`src/rtl/muldiv_pkg.sv`:
```
// Shared types and constants for the EX-stage multiply/divide unit.
// Op encodings, FSM states and the datapath control bundle.
package muldiv_pkg;

    localparam int          ITER_COUNT = 32;
    localparam logic [31:0] DIV0_QUOT  = 32'hFFFF_FFFF;

    typedef enum logic [1:0] {
        OP_MULT  = 2'd0,
        OP_MULTU = 2'd1,
        OP_DIV   = 2'd2,
        OP_DIVU  = 2'd3
    } muldivOp_t;

    typedef enum logic [1:0] {
        IDLE = 2'd0,
        MUL  = 2'd1,
        DIV  = 2'd2,
        FIX  = 2'd3
    } muldivState_t;

    typedef struct packed {
        logic load;
        logic step;
        logic fix;
    } dpCtrl_t;

    function automatic logic [31:0] magnitude(
        input logic [31:0] v,
        input logic        isSigned
    );
        return (isSigned && v[31]) ? (~v + 32'd1) : v;
    endfunction

endpackage

```
`src/rtl/muldiv_datapath.sv`:
```
// Shift-add multiplier / restoring divider with sign fixup.
// Driven by load, step and fix strobes from the unit FSM.
module muldiv_datapath
    import muldiv_pkg::*;
(
    input  logic        Clk,
    input  logic        Reset,
    input  dpCtrl_t     ctrl,
    input  muldivOp_t   op,
    input  logic [31:0] a,
    input  logic [31:0] b,
    output logic [31:0] resHi,
    output logic [31:0] resLo
);

    logic [63:0] acc;
    logic [31:0] opB;
    logic [31:0] rem;
    logic        isDivR;
    logic        negLo;
    logic        negHi;
    logic        div0;

    logic        signedOp;
    logic        isDivOp;
    logic [32:0] mulSum;
    logic [32:0] divShift;
    logic [32:0] divDiff;
    logic [63:0] prodNeg;

    assign signedOp = (op == OP_MULT) || (op == OP_DIV);
    assign isDivOp  = (op == OP_DIV) || (op == OP_DIVU);

    assign mulSum   = {1'b0, acc[63:32]}
                    + (acc[0] ? {1'b0, opB} : 33'd0);
    assign divShift = {rem, acc[31]};
    assign divDiff  = divShift - {1'b0, opB};
    assign prodNeg  = ~acc + 64'd1;

    // Load magnitudes and result signs, iterate, then apply the signs.
    always_ff @(posedge Clk) begin
        if (Reset) begin
            acc    <= '0;
            opB    <= '0;
            rem    <= '0;
            isDivR <= 1'b0;
            negLo  <= 1'b0;
            negHi  <= 1'b0;
            div0   <= 1'b0;
            resHi  <= '0;
            resLo  <= '0;
        end else if (ctrl.load) begin
            acc    <= {32'd0, magnitude(a, signedOp)};
            opB    <= magnitude(b, signedOp);
            rem    <= '0;
            isDivR <= isDivOp;
            negLo  <= signedOp & (a[31] ^ b[31]);
            negHi  <= signedOp & (isDivOp ? a[31]
                                          : (a[31] ^ b[31]));
            div0   <= (b == 32'd0);
        end else if (ctrl.step) begin
            if (isDivR) begin
                if (!divDiff[32]) begin
                    rem       <= divDiff[31:0];
                    acc[31:0] <= {acc[30:0], 1'b1};
                end else begin
                    rem       <= divShift[31:0];
                    acc[31:0] <= {acc[30:0], 1'b0};
                end
            end else begin
                acc <= {mulSum, acc[31:1]};
            end
        end else if (ctrl.fix) begin
            if (isDivR) begin
                resHi <= negHi ? (~rem + 32'd1) : rem;
                if (div0)
                    resLo <= DIV0_QUOT;
                else if (negLo)
                    resLo <= ~acc[31:0] + 32'd1;
                else
                    resLo <= acc[31:0];
            end else begin
                {resHi, resLo} <= negLo ? prodNeg : acc;
            end
        end
    end

endmodule

```
`src/rtl/ex_muldiv_unit.sv`:
```
// EX-stage iterative MULT/MULTU/DIV/DIVU unit owning HI/LO.
// Stalls the upstream pipeline while an operation runs.
module ex_muldiv_unit
    import muldiv_pkg::*;
(
    input  logic        Clk,
    input  logic        Reset,
    input  logic        Start,
    input  logic [1:0]  Op,
    input  logic [31:0] A,
    input  logic [31:0] B,
    input  logic        WriteHI,
    input  logic        WriteLO,
    input  logic [31:0] WriteData,
    output logic        Stall,
    output logic        Busy,
    output logic        Done,
    output logic [31:0] HI,
    output logic [31:0] LO
);

    muldivState_t state;
    muldivState_t nextState;
    dpCtrl_t      ctrl;
    logic [4:0]   cnt;
    logic         wbPend;
    logic         accept;
    logic         mtOk;
    logic [31:0]  resHi;
    logic [31:0]  resLo;

    assign accept = (state == IDLE) && Start && !Busy;
    assign mtOk   = (state == IDLE) && !Start && !Busy;
    assign Stall  = Busy;

    muldiv_datapath uDp (
        .Clk   (Clk),
        .Reset (Reset),
        .ctrl  (ctrl),
        .op    (muldivOp_t'(Op)),
        .a     (A),
        .b     (B),
        .resHi (resHi),
        .resLo (resLo)
    );

    // Next state and datapath strobes.
    always_comb begin
        nextState = state;
        ctrl      = '0;
        unique case (state)
            IDLE: begin
                if (accept) begin
                    ctrl.load = 1'b1;
                    nextState = Op[1] ? DIV : MUL;
                end
            end
            MUL, DIV: begin
                ctrl.step = 1'b1;
                if (cnt == 5'(ITER_COUNT - 1))
                    nextState = FIX;
            end
            FIX: begin
                ctrl.fix  = 1'b1;
                nextState = IDLE;
            end
            default: nextState = IDLE;
        endcase
    end

    // State register and iteration counter.
    always_ff @(posedge Clk) begin
        if (Reset) begin
            state <= IDLE;
            cnt   <= '0;
        end else begin
            state <= nextState;
            cnt   <= ctrl.step ? cnt + 5'd1 : 5'd0;
        end
    end

    // Busy/Done handshake and the architectural HI/LO pair.
    always_ff @(posedge Clk) begin
        if (Reset) begin
            Busy   <= 1'b0;
            Done   <= 1'b0;
            wbPend <= 1'b0;
            HI     <= '0;
            LO     <= '0;
        end else begin
            wbPend <= ctrl.fix;
            Done   <= wbPend;
            if (accept)
                Busy <= 1'b1;
            else if (wbPend)
                Busy <= 1'b0;
            if (wbPend) begin
                HI <= resHi;
                LO <= resLo;
            end else if (mtOk) begin
                if (WriteHI)
                    HI <= WriteData;
                if (WriteLO)
                    LO <= WriteData;
            end
        end
    end

endmodule
```
`config.mk`:
```
export PLATFORM = ihp-sg13g2
export DESIGN_NAME = ex_muldiv_unit
export DESIGN_NICKNAME = d
export VERILOG_FILES = /design/src/rtl/muldiv_pkg.sv /design/src/rtl/muldiv_datapath.sv /design/src/rtl/ex_muldiv_unit.sv
export SDC_FILE = /design/constraint.sdc
export NUM_CORES = 1
export LEC_CHECK = 0
export ABC_AREA = 1
export CAP_MARGIN = 25
export CORE_AREA = 30 30 267 270
export DETAILED_ROUTE_END_ITERATION = 16
export DIE_AREA = 0 0 297 300
export DONT_BUFFER_PORTS = 1
export HOLD_SLACK_MARGIN = 0.12
export PLACE_DENSITY = 0.83
export SETUP_SLACK_MARGIN = 0.2
export SKIP_CTS_REPAIR_TIMING = 1
export SYNTH_ARGS = -nofsm -noshare
export SYNTH_HDL_FRONTEND = slang
export SYNTH_SLANG_ARGS = --single-unit
```
`constraint.sdc`:
```
create_clock -name Clk -period 3.7 [get_ports Clk]
set_input_delay 0.37 -clock Clk [delete_from_list [all_inputs] [get_ports Clk]]
set_output_delay 0.37 -clock Clk [all_outputs]
set_load 0.05 [all_outputs]
```
==> results.yml, run 1 <==
clocking:
  cts_buffers: 43
  clock_latency_ns: 0.32
  clock-root-buffer: "buf_8"
  path_clk_slew_ns: 0.03
  cts_sinks: 270
  h-tree-depth: 3
  cts_buffer_depth: 3
  cts_tree: "built"
synthesis:
  synth-seq-cells: 270
  yosys-top-cells-area: "dfrbpq_1 (40%), a21oi_1 (10%), nand2_1 (8.1%), o21ai_1 (7.2%), nor2_1 (4.4%)"
  yosysWarnings: 1
  synth_area_per_cell_um2: 13.0
  ys_types: 38
  post-synth-top-count-cell: "nand2_1"
  synthTopCellsByCount: "nand2_1 (371), a21oi_1 (366), dfrbpq_1 (270), o21ai_1 (264), inv_1 (230)"
  synth_top_area_cell: "dfrbpq_1"
  ys.flop_type: "dfrbpq_1"
  synth_seq_area_share_pct: 39.9
  synth_top_area_share_pct: 39.9
  syn_inst: 2555
  netlist_area_um2: 33200
route:
  wl_um: 80000
  first_pass_iters: 5
  metal3_length_um: 36100
  wl_metal2_um: 37400
  dr.max_layer_used: "Metal5"
  detail-route-antenna-nets: 0
  route.vias.total: 18800
  wl_per_cell_um: 27.2
  avgViaCountPerCell: 6.39
  dr_wl_metal4_um: 6420
  drc_errors: 0
  first_iter_violations: 1565
final_layout:
  drive_above_1_share_pct: 6.49
  nFillCells: 2824
  nets: 3040
  antenna_cells: 0
  multi_input_area_um2: 17100
  ff_latch_area_um2: 13200
  fin_util_pct: 67.2
  area_growth_pct: 14.1
die:
  start_util_pct: 58.8
  io_pins: 170
  tap_cells: 0
  core_um2: 56400
  die_x_um: 297
  die-area_um2: 89100
  die_h_um: 300
  fp-row-count: 63
place:
  io_buffers: 0
  gp_congestion: 0.564
  hpwlAfterDp_um: 62600
  post-place-ws_ns: 0.213
grt:
  grt_max_degree: 107
  grt_pass1_vias: 17000
  antenna_found_initial: 0
  grt_first_pass_wirelength_um: 117000
  track_usage_pct: 11.0
  grt_remaining_overflow: 0
power_and_ir_drop:
  combPwrFrac_pct: 29.5
  vdd_ir_drop_max_mv: 8.96
  design_power_total_w: 0.0113
  powerDensity_nw_per_um2: 300
  p_clk_share_pct: 23.4
  seqPwrFrac_pct: 47.1
  switching_share_pct: 32.1
  p_int_w: 0.00770
  total_leakage_power_nw: 1350
  p_switching_w: 0.00364
critical_path:
  worst_path_most_repeated_cell: "nand2_2"
  worstSetupPathType: "reg2reg"
  cp_slowest_cell: "dfrbpq_2"
  max_stage_delay_ns: 0.19
  cp_data_required_time_ns: 3.89
  cp-start-kind: "register"
  end_kind: "register"
  critical_path_arrival_ns: 3.81
  cp_max_fo: 4
run:
  max_cap_viol_count: 0
timing:
  fmax_mhz: 276
  drv_slew: 0
  fanout_violations: 0
  period_share_pct: 97.8
  maxSlewHeadroom_pct: 80.1
  finalSetupViolations: 0
  grt_setup_unrepaired: "yes"
  whs_ns: 0.128
  finalCriticalPeriod_ns: 3.62
  tns_ns: 0
  fin_skew_ns: 0.0125
  finalWorstSetupSlack_ns: 0.0816
  tightestPinTransition_ns: 0.499
  hold_violations: 0
status:
  status: "completed"
min_path:
  holdCritPathClass: "in2reg"
## cell type report
type	count	area share [%]
Inverter	242	3.65
Clock buffer	49	5.36
Tie cell	270	5.18
Sequential cell	270	35.0
Clock inverter	1	0.0192
Multi-Input combinational cell	1831	45.1
Timing Repair Buffer	279	5.73
## power groups by stage
stage               clock, W  combinational, W  sequential, W
floorplan                  0           0.00246        0.00511
global placement           0           0.00293        0.00534
detailed placement         0           0.00306        0.00536
CTS                  0.00266           0.00308        0.00533
global route         0.00276           0.00367        0.00539
finish               0.00265           0.00335        0.00533
## stage by stage
step	instances	area, um2
6_report	2942	37800
2_1_floorplan	2824	35100
4_1_cts	2847	36800
5_1_grt	2942	37800
3_5_place_dp	2797	34800
3_3_place_gp	2797	34800
## path summary, 6_finish.rpt
kind	start	endpoint	slack (ns)	cells after the start
setup / recovery	uDp.acc[2]	uDp.resHi[28]	0.08	35
setup reg to reg	uDp.acc[2]	uDp.resHi[28]	0.08	35
hold reg to reg	cnt[0]	cnt[0]	0.28	1
hold / removal	Reset	LO[18]	0.13	1
## routing by layer
layer   GRT usage, %  up-vias
Metal1             -     9239
Metal2          26.2     8525
Metal3          17.9     1041
Metal4         0.657        6
Metal5             0        -
## worst max-delay path: cells and delay by family (launching register included)
family,cells,cell delay (ns)
buf+inv,1,0.04
simple gates,31,2.95
flops,1,0.19
compound gates,3,0.31
## state kept, by name (all words and copies together), names as in the netlist
register	count
uDp.opB	32
uDp.resHi	32
uDp.div0	1
Done	1
uDp.acc	64
wbPend	1
HI	32
LO	32
uDp.negHi	1
cnt	5
Busy	1
uDp.isDivR	1
uDp.rem	32
uDp.resLo	32
state	2
uDp.negLo	1
## cell usage in the layout (no fill, tap or decap), types with 5 or more instances in the layout
cell	n
nor2b_1	49
xnor2_1	88
dfrbpq_2	7
and2_1	5
inv_1	227
a21oi_1	350
inv_4	7
nor3_2	7
buf_16	40
nand3_1	124
buf_8	16
nand4_1	6
buf_2	5
xor2_1	24
a21o_1	18
buf_1	264
tiehi	270
nand2_1	358
nand2b_1	39
nor2_1	191
nor3_1	58
a221oi_1	28
inv_2	8
a22oi_1	96
o21ai_1	264
nor2_2	35
nand2_2	31
dfrbpq_1	263
a21oi_2	22
nand3b_1	23
## cells by family after synthesis
| group | share of synthesized area, % |
|---|---|
| flops | 39.9 |
| compound gates | 22.6 |
| buf+inv | 9.18 |
| other cells | 0.0219 |
| simple gates | 23.4 |
| xor+xnor | 4.90 |
Note: power is estimated with default switching activity, not from simulation.
==> run 2, diff against run 1 <==
--- a/config.mk
+++ b/config.mk
@@ -7,12 +7,14 @@
 export LEC_CHECK = 0
 export ABC_AREA = 1
 export CAP_MARGIN = 25
-export CORE_AREA = 30 30 267 270
+export CELL_PAD_IN_SITES_DETAIL_PLACEMENT = 0
+export CELL_PAD_IN_SITES_GLOBAL_PLACEMENT = 2
+export CORE_AREA = 30 30 319 322
 export DETAILED_ROUTE_END_ITERATION = 16
-export DIE_AREA = 0 0 297 300
+export DIE_AREA = 0 0 349 352
 export DONT_BUFFER_PORTS = 1
 export HOLD_SLACK_MARGIN = 0.12
-export PLACE_DENSITY = 0.83
+export PLACE_DENSITY_LB_ADDON = 0.1
 export SETUP_SLACK_MARGIN = 0.2
 export SKIP_CTS_REPAIR_TIMING = 1
 export SYNTH_ARGS = -nofsm -noshare
==> results.yml, run 2 (synthesis results as in run 1) <==
route:
  wl_per_cell_um: 28.6
  route.vias.total: 17200
  detail-route-antenna-nets: 0
  first_pass_iters: 4
  first_iter_violations: 776
  wl_um: 83500
  drc_errors: 0
  avgViaCountPerCell: 5.90
timing:
  finalWorstSetupSlack_ns: 0.0529
  hold_violations: 0
  fmax_mhz: 274
  finalSetupViolations: 0
  maxSlewHeadroom_pct: 80.4
  fin_skew_ns: 0.0134
  drv_slew: 0
  tightestPinTransition_ns: 0.491
  grt_setup_unrepaired: "yes"
  finalCriticalPeriod_ns: 3.65
  period_share_pct: 98.6
  fanout_violations: 0
place:
  post-place-ws_ns: 0.0962
  dpl_cell_area_um2: 35000
  gp_congestion: 0.548
  io_buffers: 0
  hpwlAfterDp_um: 67900
min_path:
  whs_path_depth: 1
  holdCritPathClass: "in2reg"
  hold_end: "LO[13]"
  worstHoldStart: "Reset"
critical_path:
  cp-start-kind: "register"
  cp_max_fo: 4
  worstSetupPathType: "reg2reg"
  r2r-start: "uDp.acc[1]"
  reg2reg_depth: 37
  max_stage_delay_ns: 0.20
  worstReg2RegEnd: "uDp.resHi[28]"
  rrSetupSlack_ns: 0.05
  cp_data_required_time_ns: 3.85
  end_kind: "register"
  cp_slowest_cell: "dfrbpq_2"
  critical_path_arrival_ns: 3.80
  worst_path_most_repeated_cell: "nand2_2"
final_layout:
  nets: 3018
  nFillCells: 5370
  area_growth_pct: 14.1
  drive_above_1_share_pct: 6.40
  regMostFlops: "uDp.acc"
  final_area_um2: 37800
  fin_util_pct: 45.1
  mostFrequentLayoutCells: "nand2_1 (358), a21oi_1 (356), tiehi (270), dfrbpq_1 (266), o21ai_1 (264)"
  antenna_cells: 0
  final_common_cell: "nand2_1"
  largest_reg_flops: 64
die:
  die_h_um: 352
  core_um2: 84000
  tap_cells: 0
  start_util_pct: 39.5
  io_pins: 170
  die-area_um2: 123000
  fp-row-count: 77
  die_x_um: 349
clocking:
  clock_latency_ns: 0.28
  cts_buffer_depth: 3
  h-tree-depth: 3
  clock-root-buffer: "buf_16"
  path_clk_slew_ns: 0.03
  cts_tree: "built"
  cts_sinks: 270
  cts_buffers: 43
power_and_ir_drop:
  total_leakage_power_nw: 3000
  powerDensity_nw_per_um2: 306
  vdd_ir_drop_max_mv: 13.8
  design_power_total_w: 0.0116
grt:
  track_usage_pct: 8.65
  grt_pass1_vias: 17300
  grt_max_degree: 107
  grt_remaining_overflow: 0
  antenna_found_initial: 0
  grt_first_pass_wirelength_um: 123000
status:
  status: "completed"
run:
  max_cap_viol_count: 0
-- run 2: changes by cell type in the layout (fill, tap and decap cells not counted), sizes merged --
| cell | delta |
|---|---|
| buf | -22 |
-- run 2: how the worst max path moves through the flow --
stage | slack (ns) | start | to
detailed placement | 0.1 | B[2] | uDp.opB[31]
global route | -0.28 | uDp.acc[0] | uDp.resHi[28]
CTS | 0.11 | uDp.acc[1] | uDp.resHi[28]
floorplan | 0.53 | uDp.acc[1] | uDp.resHi[25]
global placement | 0.20 | A[2] | uDp.acc[31]
finish | 0.05 | uDp.acc[1] | uDp.resHi[28]
-- run 2: metrics by stage --
step / hold WS (ns) / instances / setup TNS (ns)
after floorplan: 0.246 / 2824 / 0
after global routing: 0.142 / 2920 / -3.90
after detailed placement: 0.260 / 2815 / 0
final: 0.162 / 2920 / 0
after CTS: 0.155 / 2865 / 0
after global placement: 0.257 / 2815 / 0
-- run 2: per-layer routing --
metal	routed length, um	global-route usage [%]
Metal3	41700	15.6
Metal5	54	0
Metal4	1540	0.0591
Metal2	40200	19.2
-- run 2: cell type report --
cell class,count,area (um2),share of cell area [%]
Timing Repair Buffer,257,2000,5.30
Multi-Input combinational cell,1831,17000,45.0
Sequential cell,270,13200,35.0
Tie cell,270,1960,5.18
Clock inverter,1,7.26,0.0192
Clock buffer,49,2220,5.88
Inverter,242,1360,3.59
-- run 2: power by group --
part           switching (W)  total, W  internal [W]
logic                0.00214   0.00332       0.00118
registers           0.000551   0.00532       0.00477
clock network       0.000986   0.00292       0.00193
total                0.00368    0.0116       0.00788
-- run 2: critical path: cells and delay by family, from the launching register on --
kind                   cells  cell delay [ns]
AO/OA/AOI/OAI              3             0.27
buffers and inverters      3             0.25
flip-flops                 1             0.20
AND/OR/NAND/NOR           31             2.77
==> run 3, diff against run 2 <==
--- a/config.mk
+++ b/config.mk
@@ -9,9 +9,9 @@
 export CAP_MARGIN = 25
 export CELL_PAD_IN_SITES_DETAIL_PLACEMENT = 0
 export CELL_PAD_IN_SITES_GLOBAL_PLACEMENT = 2
-export CORE_AREA = 30 30 319 322
+export CORE_AREA = 30 30 309 312
 export DETAILED_ROUTE_END_ITERATION = 16
-export DIE_AREA = 0 0 349 352
+export DIE_AREA = 0 0 339 342
 export DONT_BUFFER_PORTS = 1
 export HOLD_SLACK_MARGIN = 0.12
 export PLACE_DENSITY_LB_ADDON = 0.1
==> constraint.sdc (replaced) <==
create_clock -name Clk -period 4.2 [get_ports Clk]
set_input_delay 0.42 -clock Clk [delete_from_list [all_inputs] [get_ports Clk]]
set_output_delay 0.42 -clock Clk [all_outputs]
set_load 0.05 [all_outputs]
==> results.yml, run 3 (synthesis results as in run 1) <==
power_and_ir_drop:
  total_leakage_power_nw: 2650
  vdd_ir_drop_max_mv: 4.69
  powerDensity_nw_per_um2: 270
grt:
  grt_pass1_vias: 17000
  track_usage_pct: 8.71
  grt_max_degree: 107
  antenna_found_initial: 0
  grt_first_pass_wirelength_um: 119000
  grt_remaining_overflow: 0
route:
  first_pass_iters: 5
  wl_um: 79500
  wl_per_cell_um: 27.3
  first_iter_violations: 665
  metal3_length_um: 39000
  detail-route-antenna-nets: 0
  dr_wl_metal4_um: 2080
  route.vias.total: 17100
  wl_metal2_um: 38400
  drc_errors: 0
  avgViaCountPerCell: 5.89
final_layout:
  regMostFlops: "uDp.acc"
  multi_input_area_um2: 16900
  ff_latch_area_um2: 13200
  mostFrequentLayoutCells: "nand2_1 (371), a21oi_1 (366), tiehi (270), dfrbpq_1 (268), o21ai_1 (264)"
  drive_above_1_share_pct: 4.60
  final_common_cell: "nand2_1"
  antenna_cells: 0
  nets: 3008
  area_growth_pct: 13.0
  nFillCells: 4826
  fin_util_pct: 48.1
  largest_reg_flops: 64
place:
  hpwlAfterDp_um: 64400
  gp_congestion: 0.532
  io_buffers: 0
critical_path:
  crit_start: "uDp.acc[3]"
  r2r-start: "uDp.acc[3]"
  rrSetupSlack_ns: 0.29
  cp_max_fo: 4
  worst_path_most_repeated_cell: "buf_1"
  cp-start-kind: "register"
  cp_slowest_cell: "dfrbpq_1"
  end_kind: "register"
  critical_path_arrival_ns: 4.06
  max_stage_delay_ns: 0.18
  cp_data_required_time_ns: 4.35
  worstSetupPathType: "reg2reg"
clocking:
  cts_buffer_depth: 3
  cts_tree: "built"
  clock_latency_ns: 0.28
  h-tree-depth: 3
  cts_buffers: 43
  cts_sinks: 270
  path_clk_slew_ns: 0.03
  clock-root-buffer: "buf_16"
die:
  die_h_um: 342
  tap_cells: 0
  core_um2: 77900
  io_pins: 170
  die-area_um2: 116000
  die_x_um: 339
  start_util_pct: 42.6
  fp-row-count: 74
timing:
  fanout_violations: 0
  tns_ns: 0
  hold_violations: 0
  finalSetupViolations: 0
  fmax_mhz: 256
  maxSlewHeadroom_pct: 72.7
  drv_slew: 0
  period_share_pct: 93.1
  tightestPinTransition_ns: 0.685
  fin_skew_ns: 0.0132
  grt_setup_unrepaired: "yes"
  finalCriticalPeriod_ns: 3.91
run:
  max_cap_viol_count: 0
status:
  status: "completed"
min_path:
  holdCritPathClass: "in2reg"
  worstHoldStart: "Reset"
==> run 3: metrics by stage <==
stage / cells / hold slack (ns) / power (W) / setup slack, ns / area [um2]
4_1_cts: 2853 / 0.226 / 0.00998 / 0.400 / 37000
5_1_grt: 2910 / 0.214 / 0.0107 / 0.0594 / 37500
6_report: 2910 / 0.227 / 0.0101 / 0.290 / 37500
3_3_place_gp: 2803 / 0.257 / 0.00739 / 0.501 / 34800
2_1_floorplan: 2824 / 0.246 / 0.00667 / 1.03 / 35100
3_5_place_dp: 2803 / 0.268 / 0.00741 / 0.426 / 34800
==> run 3: layer usage <==
layer,global-route usage [%],share of wire [%],vias up
Metal2,19.4,48,7682
Metal3,15.6,49,305
Metal4,0.131,2.6,2
Metal5,0,0.019,-
Metal1,-,-,9154
==> run 3: critical path, delay by kind of cell, from the launching register on <==
kind | cells | cell delay [ns]
AND/OR/NAND/NOR | 5 | 0.49
XOR/XNOR | 1 | 0.11
flip-flops | 1 | 0.18
buffers and inverters | 42 | 2.92
AO/OA/AOI/OAI | 1 | 0.06
==> run 3: final cells by class <==
type | instances | area share, %
multi-input combinational | 1831 | 45.0
sequential | 270 | 35.3
clock buffer | 49 | 5.93
tie | 270 | 5.23
timing repair buffer | 247 | 4.85
inverter | 242 | 3.63
clock inverter | 1 | 0.0194
==> run 3: worst paths after layout <==
check / endpoint / cells past startpoint
hold / removal: uDp.resHi[0] / 1
setup / recovery: uDp.resLo[7] / 49
hold reg to reg: cnt[0] / 1
setup reg to reg: uDp.resLo[7] / 49
==> run 3: where the power goes <==
group	switching [W]	internal [W]
Sequential	0.000468	0.00420
Clock	0.000851	0.00170
Combinational	0.00185	0.00104
Total	0.00317	0.00694
